$ cat src/rtl/cpu_types_pkg.sv
// rtl/cpu_types_pkg.sv - shared CPU types: word, pipeline control state and stage control pair
package cpu_types_pkg;

  localparam int WORD_W = 32;

  typedef logic [WORD_W-1:0] word_t;

  typedef enum logic [1:0] {
    RUN        = 2'd0,
    REDIR_WAIT = 2'd1,
    HALT       = 2'd2
  } pipe_ctrl_state_t;

  typedef struct packed {
    logic en;
    logic flush;
  } stage_ctrl_t;

  localparam stage_ctrl_t STAGE_FREEZE = '{en: 1'b0, flush: 1'b0};
  localparam stage_ctrl_t STAGE_GO     = '{en: 1'b1, flush: 1'b0};
  localparam stage_ctrl_t STAGE_BUBBLE = '{en: 1'b0, flush: 1'b1};

endpackage

$ cat src/rtl/sat_counter.sv
// rtl/sat_counter.sv - saturating up-counter with async active-low clear
module sat_counter #(
  parameter int W = 16
) (
  input  logic         CLK,
  input  logic         nRST,
  input  logic         inc,
  output logic [W-1:0] cnt
);

  // count up on inc, hold at all-ones instead of wrapping
  always_ff @(posedge CLK or negedge nRST) begin
    if (!nRST) begin
      cnt <= '0;
    end else if (inc && (cnt != {W{1'b1}})) begin
      cnt <= cnt + 1'b1;
    end
  end

endmodule

$ cat src/rtl/pipeline_ctrl.sv
// rtl/pipeline_ctrl.sv - stall/flush sequencer for the 5-stage pipeline
module pipeline_ctrl
  import cpu_types_pkg::*;
#(
  parameter int CNT_W = 16
) (
  input  logic             CLK,
  input  logic             nRST,
  input  logic             ihit,
  input  logic             dhit,
  input  logic             mem_req,
  input  logic             redirect_en,
  input  word_t            redirect_npc,
  input  logic             cancel_fetch,
  input  logic             load_use,
  input  logic             halt_req,
  output logic             pc_en,
  output logic             pc_sel_redir,
  output word_t            npc_out,
  output logic             fd_en,
  output logic             de_en,
  output logic             em_en,
  output logic             mw_en,
  output logic             fd_flush,
  output logic             de_flush,
  output logic             em_flush,
  output logic             redirect_pending,
  output logic             halted,
  output logic [CNT_W-1:0] mispredict_cnt
);

  pipe_ctrl_state_t state, next_state;
  word_t            redir_q;
  logic             capture_redir;
  logic             count_mispredict;
  logic             dstall;
  stage_ctrl_t      fd, de, em, mw;
  logic             pc_en_c, pc_sel_c, pending_c, halted_c;
  word_t            npc_c;

  assign dstall = mem_req & ~dhit;

  // decode state and hazards into latch/PC controls and the next state
  always_comb begin
    next_state       = state;
    capture_redir    = 1'b0;
    count_mispredict = 1'b0;
    fd               = STAGE_GO;
    de               = STAGE_GO;
    em               = STAGE_GO;
    mw               = STAGE_GO;
    pc_en_c          = 1'b0;
    pc_sel_c         = 1'b0;
    npc_c            = '0;
    pending_c        = 1'b0;
    halted_c         = 1'b0;
    unique case (state)
      RUN: begin
        if (halt_req) begin
          // older instruction halts; any redirect from younger ones is dropped
          {fd, de, em, mw} = {4{STAGE_FREEZE}};
          next_state       = HALT;
        end else if (dstall) begin
          // redirect and load_use sources are frozen and re-present later
          {fd, de, em, mw} = {4{STAGE_FREEZE}};
        end else if (redirect_en && ihit) begin
          pc_en_c          = 1'b1;
          pc_sel_c         = 1'b1;
          npc_c            = redirect_npc;
          fd.flush         = cancel_fetch;
          count_mispredict = cancel_fetch;
        end else if (redirect_en) begin
          fd               = STAGE_BUBBLE;
          capture_redir    = 1'b1;
          count_mispredict = cancel_fetch;
          next_state       = REDIR_WAIT;
        end else if (load_use) begin
          fd = STAGE_FREEZE;
          de = STAGE_BUBBLE;
        end else if (ihit) begin
          pc_en_c = 1'b1;
        end else begin
          fd = STAGE_BUBBLE;
        end
      end
      REDIR_WAIT: begin
        pending_c = 1'b1;
        npc_c     = redir_q;
        if (halt_req) begin
          {fd, de, em, mw} = {4{STAGE_FREEZE}};
          next_state       = HALT;
        end else if (dstall) begin
          {fd, de, em, mw} = {4{STAGE_FREEZE}};
        end else if (ihit) begin
          // the word that arrived belongs to the old path; replace it with the target
          fd         = STAGE_BUBBLE;
          pc_en_c    = 1'b1;
          pc_sel_c   = 1'b1;
          next_state = RUN;
        end else begin
          fd = STAGE_BUBBLE;
        end
      end
      default: begin
        {fd, de, em, mw} = {4{STAGE_FREEZE}};
        halted_c         = 1'b1;
        next_state       = HALT;
      end
    endcase
  end

  // state and held redirect target
  always_ff @(posedge CLK or negedge nRST) begin
    if (!nRST) begin
      state   <= RUN;
      redir_q <= '0;
    end else begin
      state <= next_state;
      if (capture_redir) begin
        redir_q <= redirect_npc;
      end
    end
  end

  sat_counter #(.W(CNT_W)) u_mispredict_cnt (
    .CLK  (CLK),
    .nRST (nRST),
    .inc  (count_mispredict),
    .cnt  (mispredict_cnt)
  );

  // outputs are quiet while reset is held
  always_comb begin
    pc_en            = nRST & pc_en_c;
    pc_sel_redir     = nRST & pc_sel_c;
    npc_out          = nRST ? npc_c : '0;
    fd_en            = nRST & fd.en;
    de_en            = nRST & de.en;
    em_en            = nRST & em.en;
    mw_en            = nRST & mw.en;
    fd_flush         = nRST & fd.flush;
    de_flush         = nRST & de.flush;
    em_flush         = nRST & em.flush;
    redirect_pending = nRST & pending_c;
    halted           = nRST & halted_c;
  end

endmodule

$ cat config.mk
export PLATFORM = asap7
export DESIGN_NAME = pipeline_ctrl
export DESIGN_NICKNAME = d
export VERILOG_FILES = /design/src/rtl/cpu_types_pkg.sv /design/src/rtl/sat_counter.sv /design/src/rtl/pipeline_ctrl.sv
export SDC_FILE = /design/constraint.sdc
export NUM_CORES = 1
export LEC_CHECK = 0
export BUFFER_PORTS_ARGS = -buffer_cell BUFx2_ASAP7_75t_R
export CORE_UTILIZATION = 47
export CORNER = TC
export DETAILED_ROUTE_END_ITERATION = 8
export GPL_ROUTABILITY_DRIVEN = 1
export PLACE_DENSITY = 0.82
export SLEW_MARGIN = 20
export SYNTH_ARGS = -nofsm -noshare
export SYNTH_HDL_FRONTEND = slang
export SYNTH_SLANG_ARGS = --single-unit
$ cat constraint.sdc
# times in ps, capacitances in fF
create_clock -name CLK -period 290 [get_ports CLK]
set_input_delay 14.5 -clock CLK [delete_from_list [all_inputs] [get_ports CLK]]
set_output_delay 14.5 -clock CLK [all_outputs]
set_load 1 [all_outputs]
==> flow_summary.json, run 1 <==
{
  "status": "complete, but fails checks",
  "violations": "setup timing",
  "insertion_delay_ps": 60,
  "fill_cells": 415,
  "finalHoldViolations": 0,
  "grt_pass1_wl_um": 1522,
  "worst_pin_slew_ps": 83.70,
  "drive_gt1_share_pct": 53.37,
  "post-route-min-period_ps": 312.6,
  "root_buffer": "BUFx2",
  "area_delta_synth_final_pct": 47.96,
  "placed_cell_area_sq_um": 51.35,
  "via_per_inst": 6.225,
  "wl_per_cell_um": 1.747,
  "pin_count": 100,
  "worstHoldPathCells": 4,
  "clk_pin_slew_worst_paths_ps": 48,
  "required_ps": 276,
  "antenna_left": 0,
  "placeableCoreArea_sq_um": 81.31,
  "finalSetupViolCount": 43,
  "avgSynthCellArea_sq_um": 0.1397,
  "grt_max_degree": 33,
  "mostFrequentLayoutCells": "122 x BUFx2, 54 x INVx1, 53 x BUFx3",
  "top_layer": "M5",
  "dr_wl_m3_um": 522,
  "routed_wl_um": 996,
  "cp-endpoint": "npc_out[5]",
  "vias": 3548,
  "rsz0062_at_grt": "true",
  "gp_congestion": 0.5343,
  "synth_area_sq_um": 39.67,
  "r2r-start": "u_mispredict_cnt.cnt[4]",
  "io_buffers": 98,
  "placementRows": 33,
  "leakagePower_nw": 55.76,
  "grt_use_total_pct": 9.358,
  "cp_max_fo": 8,
  "clkSinkCount": 50,
  "grt_pass1_vias": 3304,
  "die_w_um": 11.19,
  "vdd_drop_max_mv": 1.896,
  "r2r-end": "u_mispredict_cnt.cnt[13]",
  "grt_overflow": 0,
  "hpwl_um": 684,
  "wl_m4_um": 93,
  "n_antenna_cell": 0,
  "path_class": "reg -> out",
  "worst_ep_arrival_time_ps": 298,
  "wl_m2_um": 332,
  "dp.cells": 497,
  "ys_seq_area_share_pct": 47.78,
  "firstDrtPassIters": 4,
  "clock.fmax_mhz": 3199,
  "critPathLaunch": "state[0]",
  "min_path_type": "in -> reg",
  "rr_worst_depth": 5,
  "final_cells": 570,
  "drt-initial-drc-count": 118,
  "cts_tree": "done",
  "route.detailed.drc": 0,
  "maxCapViolations": 0,
  "syn_inst": 284,
  "ys_seq_elements": 50,
  "worst_slack_ps": -22.65,
  "nets": 544,
  "ctsHtreeMaxLevel": 2,
  "ys_warn_count": 1,
  "total_power_uw": 275.0,
  "end_kind": "output port",
  "cts_made_buffers": 5,
  "cp-start-kind": "flip-flop",
  "die-area_sq_um": 125.1,
  "die_y_um": 11.19,
  "finalMaxSlewViolations": 0,
  "initial_core_util_pct": 48.79,
  "powerDensity_nw_per_um2": 4685,
  "final_common_cell": "BUFx2",
  "relSlewSlack_pct": 73.85,
  "fin_skew_ps": 6.871,
  "synth.distinct_cells": 23,
  "clock_path_buffers": 2,
  "post-route-period-util_pct": 107.8,
  "stdcell_area_sq_um": 58.70,
  "rrSetupSlack_ps": -16
}
## timing repair
item / CTS / global route
pin swaps: 5 / 5
endpoints found under the setup margin: 42 / 51
cloned: 4 / 0
gates resized for setup: 65 / 13
setup buffers: 6 / 4
hold endpoints to repair: 84 / 15
hold buffers: 37 / 15
## kinds of logic after synthesis
family	share of synthesized area, %
AO/OA/AOI/OAI	19.37
XOR/XNOR	4.888
buffers and inverters	8.931
flip-flops	47.78
other	0.2205
AND/OR/NAND/NOR	18.82
## flip-flops by register name, summed over array words and instances, names as in the netlist
register and cells:
redir_q 32, u_mispredict_cnt.cnt 16, state 2
## how the worst min path moves through the flow
stage	startpoint	end	slack, ps
2_1_floorplan	nRST	redir_q[0]	-7
3_3_place_gp	nRST	redir_q[29]	47
3_5_place_dp	halt_req	state[1]	48
4_1_cts	redirect_npc[24]	redir_q[24]	0.1
5_1_grt	redirect_npc[26]	redir_q[26]	-1
6_report	redirect_npc[22]	redir_q[22]	1
## critical path, cell delays in order (launching register included)
cell and delay (ps):
DFFASRHQNx1 69, BUFx3 24, AND3x4 26, AND4x2 50
BUFx6f 29, AO22x2 24, BUFx3 18
## routing by layer
metal	global-route usage, %	vias up
M6	0	0
M4	3.117	67
M2	19.26	1924
M7	0	-
M3	20.20	237
M5	2.900	0
M1	-	1320
## Yosys cell counts (all sizes together)
master | count | area [sq um]
BUF | 16 | 1.181
AND4 | 5 | 0.5103
OR5 | 3 | 0.3499
OA21 | 3 | 0.3062
NOR3 | 2 | 0.3208
AND3 | 3 | 0.2624
AO21 | 31 | 2.712
OR2 | 3 | 0.2624
NOR2 | 2 | 0.1750
TIELO | 1 | 0.04374
OR3 | 9 | 0.7873
XNOR2 | 12 | 1.939
TIEHI | 1 | 0.04374
OR4 | 11 | 1.123
DFFASRHQN | 50 | 18.95
AO22 | 32 | 4.199
NAND2 | 6 | 0.5249
AOI21 | 2 | 0.2333
AND2 | 36 | 3.149
INV | 54 | 2.362
OAI21 | 2 | 0.2333
## power breakdown
part           internal, mW  switching, mW  leakage, nW
sequential            0.121        0.00174         7.48
combinational        0.0235         0.0234         47.4
clock                0.0362         0.0687        0.878
## cell type report
class / count / area (sq um) / area share (%)
Inverter: 54 / 2.362 / 4.024
Tap cell: 66 / 1.925 / 3.279
Multi-Input combinational cell: 162 / 17.99 / 30.65
Tie cell: 51 / 2.231 / 3.800
Timing Repair Buffer: 179 / 14.48 / 24.66
Sequential cell: 50 / 18.95 / 32.29
Clock buffer: 6 / 0.5686 / 0.9687
Clock inverter: 2 / 0.1895 / 0.3229
## metrics by stage
stage | util (%) | setup slack (ps) | hold slack [ps] | TNS [ps]
6_report | 72.19 | -22.65 | 1.066 | -729.3
5_1_grt | 72.19 | -31.12 | -1.044 | -1079
4_1_cts | 69.98 | -20.17 | 0.1156 | -705.6
3_5_place_dp | 63.15 | -18.58 | 47.71 | -97.69
3_3_place_gp | 63.15 | -15.28 | 47.40 | -76.41
2_1_floorplan | - | -40.72 | -6.663 | -226.7
Power figures use the tool's default switching activity.
==> inputs of run 2 (changes only) <==
--- a/config.mk
+++ b/config.mk
@@ -11,6 +11,7 @@
 export DETAILED_ROUTE_END_ITERATION = 8
 export GPL_ROUTABILITY_DRIVEN = 1
 export PLACE_DENSITY = 0.82
+export SETUP_SLACK_MARGIN = 2.0
 export SLEW_MARGIN = 20
 export SYNTH_ARGS = -nofsm -noshare
 export SYNTH_HDL_FRONTEND = slang
==> run 2 against run 1 <==
Effect of this change: the flow still finishes with violations (setup timing); hold slack better by 1.1 ps; critical path depth unchanged; global-route usage about the same; register-to-register slack better by 2 ps; die area unchanged; routed wire length down 0.20%; clock skew up 0.094 ps; critical endpoint unchanged; largest cell class unchanged; highest routed layer unchanged.
==> flow_summary.json, run 2 (synthesis gave the netlist of run 1 again) <==
{
  "status": "complete, but fails checks",
  "violations": "setup timing",
  "cts_made_buffers": 5,
  "post-route-period-util_pct": 108.1,
  "clkSinkCount": 50,
  "largest_reg_flops": 32,
  "io_buffers": 98,
  "route.detailed.drc": 0,
  "cp_max_fo": 8,
  "total_power_uw": 276.1,
  "maxCapViolations": 0,
  "drive_gt1_share_pct": 53.73,
  "antenna_left": 0,
  "leakagePower_nw": 56.25,
  "cp-start-kind": "flip-flop",
  "clkPwrFrac_pct": 38.0,
  "finalHoldViolations": 0,
  "root_buffer": "BUFx2",
  "via_per_inst": 6.200,
  "insertion_delay_ps": 60,
  "routed_wl_um": 994,
  "finalMaxSlewViolations": 0,
  "top_regs": "redir_q x32, u_mispredict_cnt.cnt x16, state x2",
  "wl_per_cell_um": 1.726,
  "p_seq_share_pct": 44.6,
  "worstHoldPathCells": 4,
  "powerDensity_nw_per_um2": 4669,
  "worst_pin_slew_ps": 83.69,
  "rsz0062_at_grt": "true",
  "r2r-start": "u_mispredict_cnt.cnt[0]",
  "final_cells": 576,
  "placementRows": 33,
  "ctsHtreeMaxLevel": 2,
  "rrSetupSlack_ps": -14,
  "die_w_um": 11.19,
  "cts_tree": "done",
  "grt_pass1_wl_um": 1524,
  "fill_cells": 402,
  "hold_path_end": "redir_q[25]",
  "clock_path_buffers": 2,
  "dp.cells": 497,
  "fin_skew_ps": 6.966,
  "tns_ps": -767.7,
  "stdcell_area_sq_um": 59.14,
  "end_kind": "output port",
  "min_from": "redirect_npc[25]",
  "power.internal_uw": 181.9,
  "p_sw_uw": 94.15,
  "finalSetupViolCount": 43,
  "min_path_type": "in -> reg",
  "placed_cell_area_sq_um": 51.35,
  "die-area_sq_um": 125.1,
  "relSlewSlack_pct": 73.85,
  "grt_util_m3_pct": 20.17,
  "worst_slack_ps": -23.43,
  "vias": 3571,
  "top_register": "redir_q",
  "path_class": "reg -> out",
  "m4_usage_pct": 3.117,
  "final_common_cell": "BUFx2",
  "p_sw_share_pct": 34.10,
  "grtUsagem2_pct": 19.35,
  "post-route-min-period_ps": 313.4,
  "clock.fmax_mhz": 3191,
  "nets": 550,
  "firstDrtPassIters": 3,
  "grt_pass1_vias": 3304,
  "grt_max_degree": 33,
  "mostFrequentLayoutCells": "127 x BUFx2, 54 x INVx1, 54 x BUFx3",
  "vdd_drop_max_mv": 1.900,
  "pwr-share-comb_pct": 17.4,
  "grt_use_total_pct": 9.404,
  "area_delta_synth_final_pct": 49.06,
  "gp_congestion": 0.5343,
  "utilization_pct": 72.73,
  "n_antenna_cell": 0,
  "grt.busiest_layer": "M3",
  "clk_pin_slew_worst_paths_ps": 48,
  "hpwl_um": 684,
  "grt_overflow": 0,
  "rr_worst_depth": 6,
  "placeableCoreArea_sq_um": 81.31,
  "pin_count": 100,
  "die_y_um": 11.19,
  "r2r-end": "u_mispredict_cnt.cnt[9]",
  "worst_ep_arrival_time_ps": 299,
  "required_ps": 276,
  "initial_core_util_pct": 48.79,
  "drt-initial-drc-count": 106
}
-- run 2: area by class of cell --
class,count,area [sq um],area share (%)
well taps,66,1.925,3.254
clock inverters,2,0.1895,0.3205
flip-flops and latches,50,18.95,32.05
tie cells,51,2.231,3.772
clock buffers,6,0.5686,0.9615
inverters,54,2.362,3.994
multi-input cells,162,17.98,30.40
repair buffers,185,14.93,25.25
-- run 2: power by group through the flow --
stage / Sequential (mW) / Clock (mW) / Combinational, mW
2_1_floorplan: 0.128 / 0 / 0.0125
3_3_place_gp: 0.128 / 0 / 0.0331
3_5_place_dp: 0.128 / 0 / 0.0337
4_1_cts: 0.123 / 0.106 / 0.0426
5_1_grt: 0.123 / 0.111 / 0.0508
6_report: 0.123 / 0.105 / 0.0481
-- run 2: metal layers --
layer | up-vias | wire length [um]
M1 | 1332 | -
M2 | 1924 | 331
M3 | 248 | 519
M4 | 67 | 93
M5 | 0 | 49
M6 | 0 | 0
M7 | - | 0
-- run 2: how the worst max path moves through the flow --
stage | startpoint | endpoint | cells after the start
6_report | state[0] | npc_out[5] | 6
5_1_grt | state[0] | npc_out[5] | 6
4_1_cts | state[1] | npc_out[21] | 6
3_5_place_dp | u_mispredict_cnt.cnt[3] | u_mispredict_cnt.cnt[11] | 5
3_3_place_gp | u_mispredict_cnt.cnt[3] | u_mispredict_cnt.cnt[9] | 6
2_1_floorplan | u_mispredict_cnt.cnt[0] | u_mispredict_cnt.cnt[11] | 6
-- run 2: per-stage QoR --
stage	hold slack (ps)	setup slack, ps
after global placement	47.40	-15.28
after CTS	0.1156	-20.17
after floorplan	-6.663	-40.72
after detailed placement	47.71	-18.58
after global routing	0.1122	-31.27
final	2.168	-23.43
-- run 2: critical path, stage by stage (launching register included) --
cell	delay (ps)
DFFASRHQNx1	69
BUFx3	23
AND3x4	27
AND4x2	50
BUFx6f	28
AO22x2	23
BUFx3	18
-- run 2: timing repair --
| item | 4_1_cts | 5_1_grt |
|---|---|---|
| setup endpoints to repair | 46 | 45 |
| gates resized for setup | 66 | 11 |
| hold buffers | 37 | 20 |
| cloned | 4 | 0 |
| pin swaps | 5 | 4 |
| hold endpoints to repair | 84 | 20 |
| setup buffers | 6 | 4 |
==> inputs of run 3 (changes only) <==
--- a/config.mk
+++ b/config.mk
@@ -6,10 +6,12 @@
 export NUM_CORES = 1
 export LEC_CHECK = 0
 export BUFFER_PORTS_ARGS = -buffer_cell BUFx2_ASAP7_75t_R
+export CORE_ASPECT_RATIO = 1.25
 export CORE_UTILIZATION = 47
 export CORNER = TC
 export DETAILED_ROUTE_END_ITERATION = 8
 export GPL_ROUTABILITY_DRIVEN = 1
+export GPL_TIMING_DRIVEN = 0
 export PLACE_DENSITY = 0.82
 export SETUP_SLACK_MARGIN = 2.0
 export SLEW_MARGIN = 20
==> run 3 against run 2 <==
Effect of this change: the run still ends with setup timing unresolved; largest power group unchanged; register-to-register slack got worse by 14 ps; maximum frequency fell by 1.3%; core utilization rose by 0.85 points; via count fell by 1.5%.
==> flow_summary.json, run 3 (synthesis gave the netlist of run 1 again) <==
{
  "finalHoldViolations": 0,
  "die_w_um": 10.22,
  "clock.fmax_mhz": 3148,
  "ctsHtreeMaxLevel": 2,
  "die_y_um": 12.27,
  "post-route-min-period_ps": 317.6,
  "grt_use_total_pct": 9.683,
  "placementRows": 37,
  "grt_max_degree": 51,
  "relSlewSlack_pct": 27.44,
  "path_class": "reg -> reg",
  "root_buffer": "BUFx2",
  "die-area_sq_um": 125.4,
  "clkSinkCount": 50,
  "cp_max_fo": 7,
  "hpwl_um": 662.6,
  "grt_pass1_wl_um": 1568,
  "io_buffers": 98,
  "worst_slack_ps": -27.63,
  "worst_ep_arrival_time_ps": 361,
  "min_path_type": "in -> reg",
  "vdd_drop_max_mv": 2.261,
  "leakagePower_nw": 58.50,
  "finalMaxSlewViolations": 0,
  "fill_cells": 414,
  "nets": 556,
  "cts_tree": "done",
  "top_register": "redir_q",
  "cts_made_buffers": 5,
  "routed_wl_um": 1013,
  "wl_per_cell_um": 1.717,
  "firstDrtPassIters": 3,
  "rsz0062_at_grt": "true",
  "insertion_delay_ps": 58,
  "via_per_inst": 5.959,
  "final_common_cell": "BUFx2",
  "required_ps": 334,
  "dr_wl_m3_um": 523,
  "fin_skew_ps": 5.740,
  "end_kind": "flip-flop",
  "grt_pass1_vias": 3290,
  "utilization_pct": 73.58,
  "worst_pin_slew_ps": 232.2,
  "pin_count": 100,
  "clock_path_buffers": 2,
  "maxCapViolations": 0,
  "drive_gt1_share_pct": 55.81,
  "area_delta_synth_final_pct": 51.08,
  "clk_pin_slew_worst_paths_ps": 45,
  "cp-start-kind": "flip-flop",
  "hold_ws_ps": 4.445,
  "gp_congestion": 0.5390,
  "route.detailed.drc": 0,
  "wl_m2_um": 328,
  "n_antenna_cell": 0,
  "largest_reg_flops": 32,
  "violations": "setup timing",
  "finalSetupViolCount": 35,
  "placeableCoreArea_sq_um": 81.46,
  "drt-initial-drc-count": 41,
  "status": "complete, but fails checks",
  "vias": 3516,
  "initial_core_util_pct": 48.70,
  "powerDensity_nw_per_um2": 4712,
  "mostFrequentLayoutCells": "134 x BUFx2, 53 x INVx1, 50 x DFFASRHQNx1, 50 x TIEHIx1, 49 x BUFx3",
  "grt_overflow": 0,
  "top_regs": "redir_q x32, u_mispredict_cnt.cnt x16, state x2",
  "post-route-period-util_pct": 109.5,
  "wl_m4_um": 124,
  "antenna_left": 0
}
## run 3: per-layer routing
layer	track usage, %	part of all wire (%)	vias up
M1	-	-	1345
M2	20.24	32	1857
M3	20.75	52	262
M4	3.570	12	52
M5	2.668	3.7	0
M6	0	0	0
M7	0	0	-
## run 3: final timing paths
path	end	slack (ps)	from	cells after the start
worst max-delay path	u_mispredict_cnt.cnt[13]	-28	u_mispredict_cnt.cnt[0]	6
worst min-delay path	redir_q[0]	4	redirect_npc[0]	4
worst max register to register	u_mispredict_cnt.cnt[13]	-28	u_mispredict_cnt.cnt[0]	6
worst min register to register	u_mispredict_cnt.cnt[15]	58	u_mispredict_cnt.cnt[15]	1
max in group asynchronous	redir_q[30]	204	nRST	3
min in group asynchronous	redir_q[12]	32	nRST	3
## run 3: timing repair
action                                  4_1_cts  5_1_grt
gates cloned                                  3        1
endpoints found under the setup margin       51       49
endpoints found under the hold margin        84       20
pin swaps                                     9        5
resized for setup                            90        9
setup buffers                                15        2
hold buffers                                 37       20
## run 3: report_power, final
group / switching, mW / internal [mW] / total [mW] / leakage (nW)
Combinational: 0.0233 / 0.0236 / 0.0469 / 50.0
Sequential: 0.00217 / 0.121 / 0.124 / 7.48
Clock: 0.0666 / 0.0453 / 0.112 / 0.989
Total: 0.0920 / 0.190 / 0.282 / 58.5
## run 3: cell type report
cell class | count | area, sq um | share of cell area (%)
sequential | 50 | 18.95 | 31.62
multi-input combinational | 162 | 17.82 | 29.73
timing repair buffer | 175 | 13.97 | 23.30
inverter | 54 | 2.391 | 3.989
tie | 51 | 2.231 | 3.722
tap | 74 | 2.158 | 3.600
buffer | 16 | 1.589 | 2.651
clock buffer | 7 | 0.7436 | 1.241
clock inverter | 1 | 0.08748 | 0.1459
## run 3: per-stage QoR
step	setup slack [ps]	area (sq um)	TNS [ps]	power [mW]	instances
3_3_place_gp	-52.90	51.31	-684.3	0.1596	505
3_5_place_dp	-57.15	51.31	-840.5	0.1600	505
4_1_cts	-29.50	58.19	-425.2	0.2787	568
2_1_floorplan	-40.72	42.01	-226.7	0.1410	333
5_1_grt	-33.40	59.94	-779.5	0.2923	590
6_report	-27.63	59.94	-375.1	0.2825	590
## run 3: worst max-delay path: stages (launching register included)
cell and delay [ps]:
DFFASRHQNx1 70, OR5x1 58, OR4x1 42, OR4x1 39, BUFx6f 22, OR4x1 40, XNOR2x2 30
